$ cat config.mk
export PLATFORM = ihp-sg13g2
export DESIGN_NAME = ca_spreader
export DESIGN_NICKNAME = d
export VERILOG_FILES = /design/src/rtl/ca_spreader.sv
export SDC_FILE = /design/constraint.sdc
export NUM_CORES = 1
export LEC_CHECK = 0
export ABC_CLOCK_PERIOD_IN_PS = 1300
export BUFFER_PORTS_ARGS = -buffer_cell sg13g2_buf_2
export CAP_MARGIN = 5
export CORE_AREA = 35 35 99 102
export CTS_CLUSTER_SIZE = 4
export DETAILED_ROUTE_END_ITERATION = 10
export DIE_AREA = 0 0 134 137
export GPL_ROUTABILITY_DRIVEN = 0
export PLACE_DENSITY = 0.73
export SYNTH_ARGS = -nofsm -noshare
export SYNTH_HDL_FRONTEND = slang
export SYNTH_SLANG_ARGS = --single-unit
$ cat constraint.sdc
create_clock -name clk -period 1.3 [get_ports clk]
set_input_delay 0.26 -clock clk [delete_from_list [all_inputs] [get_ports clk]]
set_output_delay 0.26 -clock clk [all_outputs]
set_load 0.005 [all_outputs]
$ cat src/rtl/ca_spreader.sv
// C/A spreader: XORs navigation data bits onto PN chips.
// Bit edges stay aligned to code epoch boundaries.
//
// state | meaning
// IDLE  | no bit being spread; chips output as 0, wait for a buffered bit at an epoch end
// RUN   | cur_bit spread onto each chip; epoch_cnt counts epochs within the bit
module ca_spreader #(
  parameter int CHIPS_PER_EPOCH = 1023,
  parameter int EPOCHS_PER_BIT  = 20
) (
  input  logic clk,
  input  logic rst,
  input  logic chip_en,
  input  logic code_in,
  input  logic data_in,
  input  logic data_valid,
  output logic data_ready,
  output logic spread_out,
  output logic epoch_pulse,
  output logic bit_pulse,
  output logic underrun
);

  localparam int CW = $clog2(CHIPS_PER_EPOCH);
  localparam logic [CW-1:0] LAST_CHIP  = CW'(CHIPS_PER_EPOCH - 1);
  localparam logic [5:0]    LAST_EPOCH = 6'(EPOCHS_PER_BIT - 1);

  typedef enum logic {IDLE = 1'b0, RUN = 1'b1} state_t;

  state_t        state, state_nxt;
  logic [CW-1:0] chip_cnt;
  logic [5:0]    epoch_cnt, epoch_cnt_nxt;
  logic          cur_bit, cur_bit_nxt;
  logic          next_bit, next_bit_nxt;
  logic          next_full, next_full_nxt;
  logic          epoch_end;
  logic          accept;
  logic          bit_end;
  logic          underrun_set;

  assign epoch_end  = chip_en && (chip_cnt == LAST_CHIP);
  assign data_ready = !next_full;
  assign accept     = data_valid && !next_full;

  // Accept needs an empty buffer and load needs a full one, so they never collide.
  always_comb begin
    state_nxt     = state;
    cur_bit_nxt   = cur_bit;
    next_bit_nxt  = next_bit;
    next_full_nxt = next_full;
    epoch_cnt_nxt = epoch_cnt;
    bit_end       = 1'b0;
    underrun_set  = 1'b0;

    if (accept) begin
      next_bit_nxt  = data_in;
      next_full_nxt = 1'b1;
    end

    case (state)
      IDLE: begin
        epoch_cnt_nxt = '0;
        if (epoch_end && next_full) begin
          cur_bit_nxt   = next_bit;
          next_full_nxt = 1'b0;
          state_nxt     = RUN;
        end
      end
      RUN: begin
        if (epoch_end) begin
          if (epoch_cnt < LAST_EPOCH) begin
            epoch_cnt_nxt = epoch_cnt + 6'd1;
          end else begin
            bit_end       = 1'b1;
            epoch_cnt_nxt = '0;
            if (next_full) begin
              cur_bit_nxt   = next_bit;
              next_full_nxt = 1'b0;
            end else begin
              state_nxt    = IDLE;
              underrun_set = 1'b1;
            end
          end
        end
      end
      default: state_nxt = IDLE;
    endcase
  end

  always_ff @(posedge clk or posedge rst) begin
    if (rst) begin
      state     <= IDLE;
      epoch_cnt <= '0;
      cur_bit   <= 1'b0;
      next_bit  <= 1'b0;
      next_full <= 1'b0;
    end else begin
      state     <= state_nxt;
      epoch_cnt <= epoch_cnt_nxt;
      cur_bit   <= cur_bit_nxt;
      next_bit  <= next_bit_nxt;
      next_full <= next_full_nxt;
    end
  end

  // Spread chip uses the pre-edge state, so the boundary chip still carries the old bit.
  always_ff @(posedge clk or posedge rst) begin
    if (rst) begin
      chip_cnt    <= '0;
      spread_out  <= 1'b0;
      epoch_pulse <= 1'b0;
      bit_pulse   <= 1'b0;
      underrun    <= 1'b0;
    end else begin
      if (chip_en) begin
        chip_cnt   <= (chip_cnt == LAST_CHIP) ? '0 : chip_cnt + 1'b1;
        spread_out <= (state == RUN) ? (code_in ^ cur_bit) : 1'b0;
      end
      epoch_pulse <= epoch_end;
      bit_pulse   <= bit_end;
      if (underrun_set) underrun <= 1'b1;
    end
  end

endmodule

$ cat ihp-sg13g2_excerpts/config.mk
# Excerpt of ihp-sg13g2/config.mk
# The design's config.mk overrides what is set with ?=.
export DONT_USE_CELLS += \
sg13g2_lgcp_1 \
sg13g2_sighold \
sg13g2_slgcp_1 \
sg13g2_dfrbp_2
export IO_PLACER_V ?= Metal2
export IO_PLACER_H ?= Metal3
export CORE_MARGIN ?= 17.5
export PLACE_DENSITY ?= 0.65
export MIN_ROUTING_LAYER    ?= Metal2
export MAX_ROUTING_LAYER    ?= Metal5
$ cat ihp-sg13g2_excerpts/tech.lef
# Excerpt of ihp-sg13g2/lef/sg13g2_tech.lef
LAYER Metal1
  TYPE ROUTING ;
  DIRECTION HORIZONTAL ;
  PITCH 0.42 ;
  WIDTH 0.16 ;
END Metal1
LAYER Metal2
  TYPE ROUTING ;
  DIRECTION VERTICAL ;
  PITCH 0.48 ;
  WIDTH 0.20 ;
END Metal2
LAYER Metal3
  TYPE ROUTING ;
  DIRECTION HORIZONTAL ;
  PITCH 0.42 ;
  WIDTH 0.20 ;
END Metal3
LAYER Metal4
  TYPE ROUTING ;
  DIRECTION VERTICAL ;
  PITCH 0.48 ;
  WIDTH 0.20 ;
END Metal4
LAYER Metal5
  TYPE ROUTING ;
  DIRECTION HORIZONTAL ;
  PITCH 0.42 ;
  WIDTH 0.20 ;
END Metal5
# Excerpt of ihp-sg13g2/lef/sg13g2_stdcell.lef
SITE CoreSite
  CLASS CORE ;
  SIZE 0.48 BY 3.78 ;
END CoreSite
$ cat ihp-sg13g2_excerpts/setRC.tcl
# Excerpt of ihp-sg13g2/setRC.tcl
# Resistance in kohm and capacitance in pF, per um of wire. Final timing uses extracted values instead.
set_layer_rc -layer Metal2 -resistance 2.53519E-03 -capacitance 1.69121E-04
set_layer_rc -layer Metal3 -resistance 1.54329E-03 -capacitance 1.82832E-04
set_layer_rc -layer Metal4 -resistance 6.31424E-04 -capacitance 1.66454E-04
set_layer_rc -layer Metal5 -resistance 6.84051E-04 -capacitance 8.57431E-05
set_wire_rc -signal -resistance 2.07259E-03 -capacitance 1.73072E-04
set_wire_rc -clock -resistance 2.48603E-03 -capacitance 1.44812E-04
$ cat ihp-sg13g2_excerpts/cells.lib
/* Excerpt of the cell library that the flow read, with its values unchanged. It holds, for a
   selection of cell families, the type with the most instances after synthesis. It also covers part
   of the worst setup path after synthesis. Delay tables are given for some arcs of that path. Other
   cells, attributes and tables are omitted. */
/* ihp-sg13g2/lib/sg13g2_stdcell_typ_1p20V_25C.lib */
library (sg13g2_stdcell_typ_1p20V_25C) {
  delay_model : table_lookup;
  capacitive_load_unit (1,pf);
  leakage_power_unit : "1pW";
  time_unit : "1ns";
  voltage_unit : "1V";
  input_threshold_pct_fall : 50;
  input_threshold_pct_rise : 50;
  nom_temperature : 25;
  nom_voltage : 1.2;
  output_threshold_pct_fall : 50;
  output_threshold_pct_rise : 50;
  slew_lower_threshold_pct_fall : 20;
  slew_lower_threshold_pct_rise : 20;
  slew_upper_threshold_pct_fall : 80;
  slew_upper_threshold_pct_rise : 80;
  operating_conditions (sg13g2_stdcell_typ_1p20V_25C) {
    process : 1;
    temperature : 25;
    voltage : 1.2;
  }
  lu_table_template (TIMING_DELAY_7x7ds1) {
    variable_1 : input_net_transition;
    variable_2 : total_output_net_capacitance;
  }
  cell (sg13g2_and4_1) {
    area : 14.5152;
    pin (X) {
      direction : "output";
      function : "(A*B*C*D)";
      max_capacitance : 0.3;
      timing () {
        related_pin : "D";
        timing_sense : positive_unate;
        timing_type : combinational;
        cell_rise (TIMING_DELAY_7x7ds1) {
          index_1 ("0.0186, 0.0966, 0.174, 0.3294, 0.6408, 1.263, 2.5074");
          index_2 ("0.001, 0.0234, 0.039, 0.0648, 0.108, 0.18, 0.3");
          values ( \
            "0.139669, 0.222515, 0.268042, 0.340424, 0.460277, 0.659686, 0.992166", \
            "0.167619, 0.250848, 0.296248, 0.368772, 0.488779, 0.688332, 1.02136", \
            "0.188147, 0.272422, 0.317811, 0.390374, 0.51056, 0.710065, 1.04319", \
            "0.219707, 0.306693, 0.352879, 0.425586, 0.545731, 0.74549, 1.07782", \
            "0.266848, 0.358678, 0.406037, 0.478739, 0.599117, 0.799065, 1.13135", \
            "0.328531, 0.433812, 0.482444, 0.556144, 0.67682, 0.876498, 1.209", \
            "0.406744, 0.535035, 0.590055, 0.667628, 0.790693, 0.991839, 1.32368" \
          );
        }
      }
    }
    pin (A) {
      direction : "input";
      capacitance : 0.00236977;
    }
    pin (B) {
      direction : "input";
      capacitance : 0.00249579;
    }
    pin (C) {
      direction : "input";
      capacitance : 0.00249119;
    }
    pin (D) {
      direction : "input";
      capacitance : 0.00249915;
    }
  }
  cell (sg13g2_buf_8) {
    area : 23.5872;
    pin (X) {
      direction : "output";
      function : "A";
      max_capacitance : 2.4;
      timing () {
        related_pin : "A";
        timing_sense : positive_unate;
        timing_type : combinational;
        cell_rise (TIMING_DELAY_7x7ds1) {
          index_1 ("0.0186, 0.0966, 0.174, 0.3294, 0.6408, 1.263, 2.5074");
          index_2 ("0.001, 0.1872, 0.312, 0.5184, 0.864, 1.44, 2.4");
          values ( \
            "0.0558704, 0.128711, 0.172578, 0.244419, 0.365035, 0.565099, 0.898737", \
            "0.0936785, 0.167695, 0.211413, 0.283443, 0.403843, 0.604508, 0.938082", \
            "0.118276, 0.194256, 0.23788, 0.309986, 0.430223, 0.630608, 0.964049", \
            "0.153844, 0.234287, 0.277558, 0.348997, 0.468887, 0.668695, 1.00243", \
            "0.202884, 0.292883, 0.335451, 0.406911, 0.526009, 0.725633, 1.05896", \
            "0.269509, 0.377137, 0.419155, 0.489546, 0.608051, 0.806617, 1.13888", \
            "0.359444, 0.487487, 0.536873, 0.606497, 0.725066, 0.923544, 1.25452" \
          );
        }
      }
    }
    pin (A) {
      direction : "input";
      capacitance : 0.00856578;
    }
  }
  cell (sg13g2_dfrbpq_1) {
    area : 48.9888;
    cell_leakage_power : 510.516;
    pin (Q) {
      direction : "output";
      function : "IQ";
      max_capacitance : 0.3;
    }
    pin (CLK) {
      direction : "input";
      capacitance : 0.00276968;
    }
    pin (D) {
      direction : "input";
      capacitance : 0.00141962;
    }
    pin (RESET_B) {
      direction : "input";
      capacitance : 0.00508666;
    }
    ff (IQ,IQN) {
      clear : "RESET_B'";
      clocked_on : "CLK";
      next_state : "D";
    }
  }
  cell (sg13g2_nor2_1) {
    area : 7.2576;
    cell_leakage_power : 82.9235;
    pin (Y) {
      direction : "output";
      function : "!(A+B)";
      max_capacitance : 0.3;
    }
    pin (A) {
      direction : "input";
      capacitance : 0.00304068;
    }
    pin (B) {
      direction : "input";
      capacitance : 0.00291906;
    }
  }
  cell (sg13g2_o21ai_1) {
    area : 9.072;
    cell_leakage_power : 126.64;
    pin (Y) {
      direction : "output";
      function : "!((A1+A2)*B1)";
      max_capacitance : 0.3;
    }
    pin (A1) {
      direction : "input";
      capacitance : 0.00337155;
    }
    pin (A2) {
      direction : "input";
      capacitance : 0.0033406;
    }
    pin (B1) {
      direction : "input";
      capacitance : 0.00320963;
    }
  }
}
Yosys cells after proc, flatten, opt, wreduce, memory -nomap -nowiden
Index checks and enable logic that the tools add are counted.
- add/subtract/negate cells: 2
- order comparisons: 1
- equality and inequality tests: 5
- mux-type cells: 28
- bitwise operators: 2
- reduce and logical (&&, ||, !) cells: 5
- operators with widths (kind ; number):
    $mux 1 ; 21
    $mux 6 ; 2
    $pmux 6 s2 ; 1
    $add 10x1->10 const B ; 1
    $eq 10x10->1 const B ; 1
    $mux 10 ; 1
    $add 6x1->6 const B ; 1
    $lt 6x5->1 const B ; 1
    $pmux 1 s2 ; 3
    $ne 2x1->1 const B ; 2
    $ne 2x2->1 const B ; 2
    $reduce_and 4->1 ; 1
    $logic_and 1x1->1 ; 3
    $logic_not 1->1 ; 1
    $not 1->1 ; 1
    $xor 1x1->1 ; 1
- register bits after elaboration: 24
- input bits: 6
- output and inout port bits: 5

Longest topological paths before layout
- depth in word-level cells: 7
- gate-level depth with buffers: 8

Least setup slack after synthesis
Ideal clock, no wire load.
- path kind: input port to flip-flop
- start point: input chip_en
- end point: register cur_bit
- library setup time: 0.118 ns
- arrival time: 1.160 ns
- setup slack: 0.022 ns
- stages: 8
- buffers on the path: 2
- cells stage by stage: and4_2 > and4_1 > buf_8 > nand2b_2 > inv_4 > buf_8 > nand3_1 > mux2_1
- word-level cells in the longest chain between the ends: 4
- ends and longest elaborated chain (item ; RTL line ; source):
    start: declaration ; 13 ; input logic chip_en,
    $logic_and 1x1->1 * ; 41 ; assign epoch_end = chip_en && (chip_cnt == LAST_CHIP);
    named net epoch_end ; 36 ; logic epoch_end;
    $logic_and 1x1->1 ; 63 ; if (epoch_end && next_full) begin
    $ne 2x2->1 (no source line) ; - ;
    $reduce_and 4->1 (no source line) * ; - ;
    end signal: assignment ; 100 ; cur_bit <= cur_bit_nxt;
    end: declaration ; 33 ; logic cur_bit, cur_bit_nxt;
The timed path passes the listed nets; every way through them passes the cells marked *.
A chain may end at the register's enable or synchronous reset.

Worst setup path after layout
- start point: register chip_cnt[1]
- end point: register cur_bit
- word-level cells in the longest chain between the ends: 5
- ends and longest elaborated chain (item ; RTL line ; source):
    start: declaration ; 31 ; logic [CW-1:0] chip_cnt;
    start signal: assignment ; 116 ; chip_cnt <= (chip_cnt == LAST_CHIP) ? '0 : chip_cnt + 1'b1;
    $eq 10x10->1 * ; 41 ;
    $logic_and 1x1->1 * ; 41 ;
    $logic_and 1x1->1 ; 63 ;
    $ne 2x2->1 (no source line) ; - ;
    $reduce_and 4->1 (no source line) * ; - ;
Mark *: on every way between the ends. The rest lies on a longest branch, timed or not.

Use of the excerpt's cells after synthesis
- cells by type (cell ; number ; area of all instances (µm²)):
    dfrbpq_1 ; 23 ; 1126.7
    o21ai_1 ; 13 ; 117.9
    nor2_1 ; 12 ; 87.1
    buf_8 ; 2 ; 47.2
    and4_1 ; 1 ; 14.5
    types not in the excerpt (20) ; 57 ; 589.7
    total ; 108 ; 1983.1

Worst setup path after synthesis, arc by arc
Ideal clock, no wire load.
- path kind: input port to flip-flop
- arrival at the input port: 0.2600 ns
- arcs (cell ; timing arc ; edge in and out ; input transition (ns) ; load capacitance (pF) ; arc delay (ns)):
    and4_2 ; A -> X ; rise -> rise ; 0.0000 ; 0.0150 ; 0.1650
    and4_1 ; D -> X ; rise -> rise ; 0.0655 ; 0.0087 ; 0.1851
    buf_8 ; A -> X ; rise -> rise ; 0.0610 ; 0.0181 ; 0.0832
    nand2b_2 ; B -> Y ; rise -> fall ; 0.0246 ; 0.0326 ; 0.1002
    inv_4 ; A -> Y ; fall -> rise ; 0.1085 ; 0.0138 ; 0.0459
    buf_8 ; A -> X ; rise -> rise ; 0.0371 ; 0.0288 ; 0.0757
    nand3_1 ; B -> Y ; rise -> fall ; 0.0286 ; 0.0075 ; 0.0965
    mux2_1 ; S -> X ; fall -> rise ; 0.0926 ; 0.0014 ; 0.1484
- arrival time: 1.1601 ns
- data required time: 1.1820 ns
- setup slack: 0.0220 ns

==> Flow_metrics.wiki <==
{| class="wikitable"
! Metric !! Value
|-
| RSZ-0062 raised after global routing || false
|-
| Remaining design rule violation count || 0
|-
| Worst supply voltage drop on vdd || 3.42 mV
|-
| DPL Wire Length || 2.18 mm
|-
| Total length of routed wires || 2.91 mm
|-
| Final critical-path required period || 1.17 ns
|-
| Via count || 791
|-
| Number of levels the H-tree was split into || 2
|-
| Number of max-fanout violations in the final report || 0
|-
| Count of inserted antenna diode cells || 0
|-
| Hold buffer count at cts || 0
|-
| P_sw || 0.294 mW
|-
| Sequential share of the synthesized area || 0.568
|-
| Storage element area || 0.00113 mm²
|-
| Unique cell type count in the Yosys netlist || 25
|-
| Post-Syn Instances || 108
|-
| Fmax || 0.854 GHz
|-
| Number of placement rows || 16
|-
| Routed Metal2 length || 1.55 mm
|-
| Port Buffers || 10
|-
| Cell area after synthesis || 0.00198 mm²
|-
| Main area contributors after synthesis || dfrbpq_1 (57%), o21ai_1 (5.9%), nor2_1 (4.4%)
|-
| Post-route cell area || 0.00214 mm²
|-
| Clock transition at the registers of the reported paths || 0.06 ns
|-
| Initial DRT Pass Iterations || 4
|-
| Core area || 0.00386 mm²
|-
| Number of I/O pins || 11
|-
| Sum of Metal3 wire segment lengths after detailed routing || 1.33 mm
|-
| Worst min path class || in -> reg
|-
| Aggregate negative setup slack || 0 ns
|-
| Area used by multi-input combinational logic || 766 µm²
|-
| Proportion of netlist area held by the largest area contributor || 0.568
|-
| Final Setup Violations || 0
|-
| Global Route Usage Sum || 0.0232
|-
| Yosys reg bits || 23
|-
| Latest clock arrival within the worst-skew pair || 0.20 ns
|-
| Final period util || 0.901
|-
| Number of clock sinks || 23
|-
| Worst setup path start || chip_cnt[1]$_DFFE_PP0P_
|-
| Well tap count || 0
|-
| Root buffer cell || buf_2
|-
| Hold path start || data_in
|-
| Share of power burned in combinational logic || 0.111
|-
| Startpoint class of the critical path || flop
|-
| Number of buffers inserted during clock tree synthesis || 5
|-
| Critical setup path kind || reg -> reg
|-
| Chip Height || 137 µm
|-
| Metal4 Routed Length || 33 µm
|-
| Ratio of cells with drive above 1 in the final layout || 0.155
|-
| Arrival time of data at the critical path endpoint || 1.26 ns
|-
| Count of filler cells inserted in the layout || 220
|-
| Antenna Violating Nets Remaining || 0
|-
| Initial antenna violation count || 0
|-
| Most used cells in the layout excluding fill and tap cells || dfrbpq_1 (23), buf_2 (15), o21ai_1 (13)
|-
| Relative max-transition margin || 0.908
|-
| Least-Margin Pin Slew || 0.231 ns
|-
| Library cell with the largest summed area after synthesis || dfrbpq_1
|-
| Register share of total power || 0.747
|-
| Data required time at the worst endpoint || 1.39 ns
|-
| Hold violation total from the final report || 0
|-
| Most common library cell in the layout ignoring fill and taps || dfrbpq_1
|-
| Post-DP Area || 0.00208 mm²
|-
| Pins over their slew limit || 0
|-
| Net count of the finished layout || 136
|-
| Max_cap viols || 0
|-
| Internal portion of total power || 1.25 mW
|-
| Final Total Pwr || 1.55 mW
|-
| Number of stages on the worst hold path || 2
|-
| Floorplan die area || 0.0184 mm²
|-
| Die X || 134 µm
|-
| Clk pwr share || 0.141
|-
| Max Root-Sink Buffers || 2
|-
| Initial Utilization || 0.514
|-
| Leak Pwr || 115 nW
|-
| Power density normalized to cell area || 724 mW/mm²
|-
| Residual overflow from global routing || 0
|-
| Number of global-route vias before repair || 823
|-
| Maximum number of pins on one net before global-route repair || 9
|-
| Endpoint type of the worst setup path || flop
|-
| CTS tree || built
|-
| Drt initial violations || 27
|-
| Switch share || 0.190
|-
| Top FF cell, synth || dfrbpq_1
|-
| Worst hold slack after final layout || 0.255 ns
|-
| Average size of a mapped cell || 18.4 µm²
|-
| Synthesis warning total || 1
|-
| Wire length of the first global-routing pass || 4.84 mm
|-
| Routed wire length per instance || 22.5 µm
|-
| Largest fanout on the critical path || 5
|-
| Worst Skew || 0.00611 ns
|-
| Via-per-instance ratio || 6.13
|-
| R2R depth || 6
|-
| Net count after synthesis || 114
|-
| Result of the run || completed
|-
| Layout overhead on the synthesized area || 7.69%
|-
| Reg-to-reg startpoint || chip_cnt[1]$_DFFE_PP0P_
|}
[Yosys cell counts (2+ instances only)]
library cell   n
dfrbpq_1      23
o21ai_1       13
nor2_1        12
nand3_1        8
a21oi_1        6
inv_1          6
nand2_1        6
xor2_1         6
nand4_1        5
and2_1         3
mux2_1         3
buf_8          2
nor3_1         2
or2_1          2
[power groups by stage]
| stage | logic, mW | registers (mW) | clock network (mW) |
|---|---|---|---|
| global placement | 0.163 | 1.17 | 0 |
| CTS | 0.174 | 1.15 | 0.230 |
| detailed placement | 0.169 | 1.17 | 0 |
| global route | 0.195 | 1.16 | 0.261 |
| finish | 0.172 | 1.15 | 0.218 |
| floorplan | 0.140 | 1.15 | 0 |
[per-layer routing]
metal | up-vias | GRT usage | share of wire
Metal4 | 0 | 0 | 0.011
Metal3 | 7 | 0.0396 | 0.46
Metal1 | 429 | - | -
Metal2 | 355 | 0.0543 | 0.53
Metal5 | - | 0 | 0
[kinds of logic (layout without fill, tap and decap cells)]
kind of cell | count (synthesis) | count (layout) | synth area share
multiplexers | 4 | 4 | 0.0375
AND/OR/NAND/NOR | 44 | 44 | 0.200
AO/OA/AOI/OAI | 20 | 20 | 0.0933
buffers and inverters | 10 | 31 | 0.0494
flip-flops | 23 | 23 | 0.568
XOR/XNOR | 7 | 7 | 0.0512
[worst max-delay path: stages, from the launching register on]
cell and delay (ns):
dfrbpq_1 0.23, and4_2 0.23, and4_1 0.19, nand2b_2 0.09, inv_4 0.05, nand3_1 0.11
mux2_1 0.15
[state kept, by name, indices dropped and copies added (netlist names)]
name and cells:
bit_pulse 1, chip_cnt 10, cur_bit 1, epoch_cnt 5, epoch_pulse 1, next_bit 1
next_full 1, spread_out 1, state 1, underrun 1
[through the flow]
stage / std cells / setup slack [ns] / util
detailed placement: 123 / 0.0661 / 0.538
finish: 129 / 0.129 / 0.553
global route: 129 / 0.0679 / 0.553
floorplan: 108 / 0.0220 / -
global placement: 123 / 0.0854 / 0.538
CTS: 129 / 0.129 / 0.551
[final timing paths]
kind	to	slack, ns
worst max-delay path	cur_bit$_DFFE_PP0P_	0.13
max in group asynchronous	chip_cnt[2]$_DFFE_PP0P_	0.68
worst min register to register	underrun$_DFFE_PP0P_	0.30
min in group asynchronous	spread_out$_DFFE_PP0P_	0.32
worst min-delay path	next_bit$_DFFE_PP0P_	0.26
worst max register to register	cur_bit$_DFFE_PP0P_	0.13
[layout make-up]
type / instances / area share
repair buffers: 18 / 0.0697
clock inverters: 1 / 0.00255
multi-input cells: 75 / 0.359
clock buffers: 5 / 0.0212
flip-flops and latches: 23 / 0.528
inverters: 7 / 0.0204
[timing repair]
item                       4_1_cts  5_1_grt
gates resized for setup          0        1
setup buffers                    0        0
setup endpoints to repair        0        2
(Power assumes the default switching activity.)
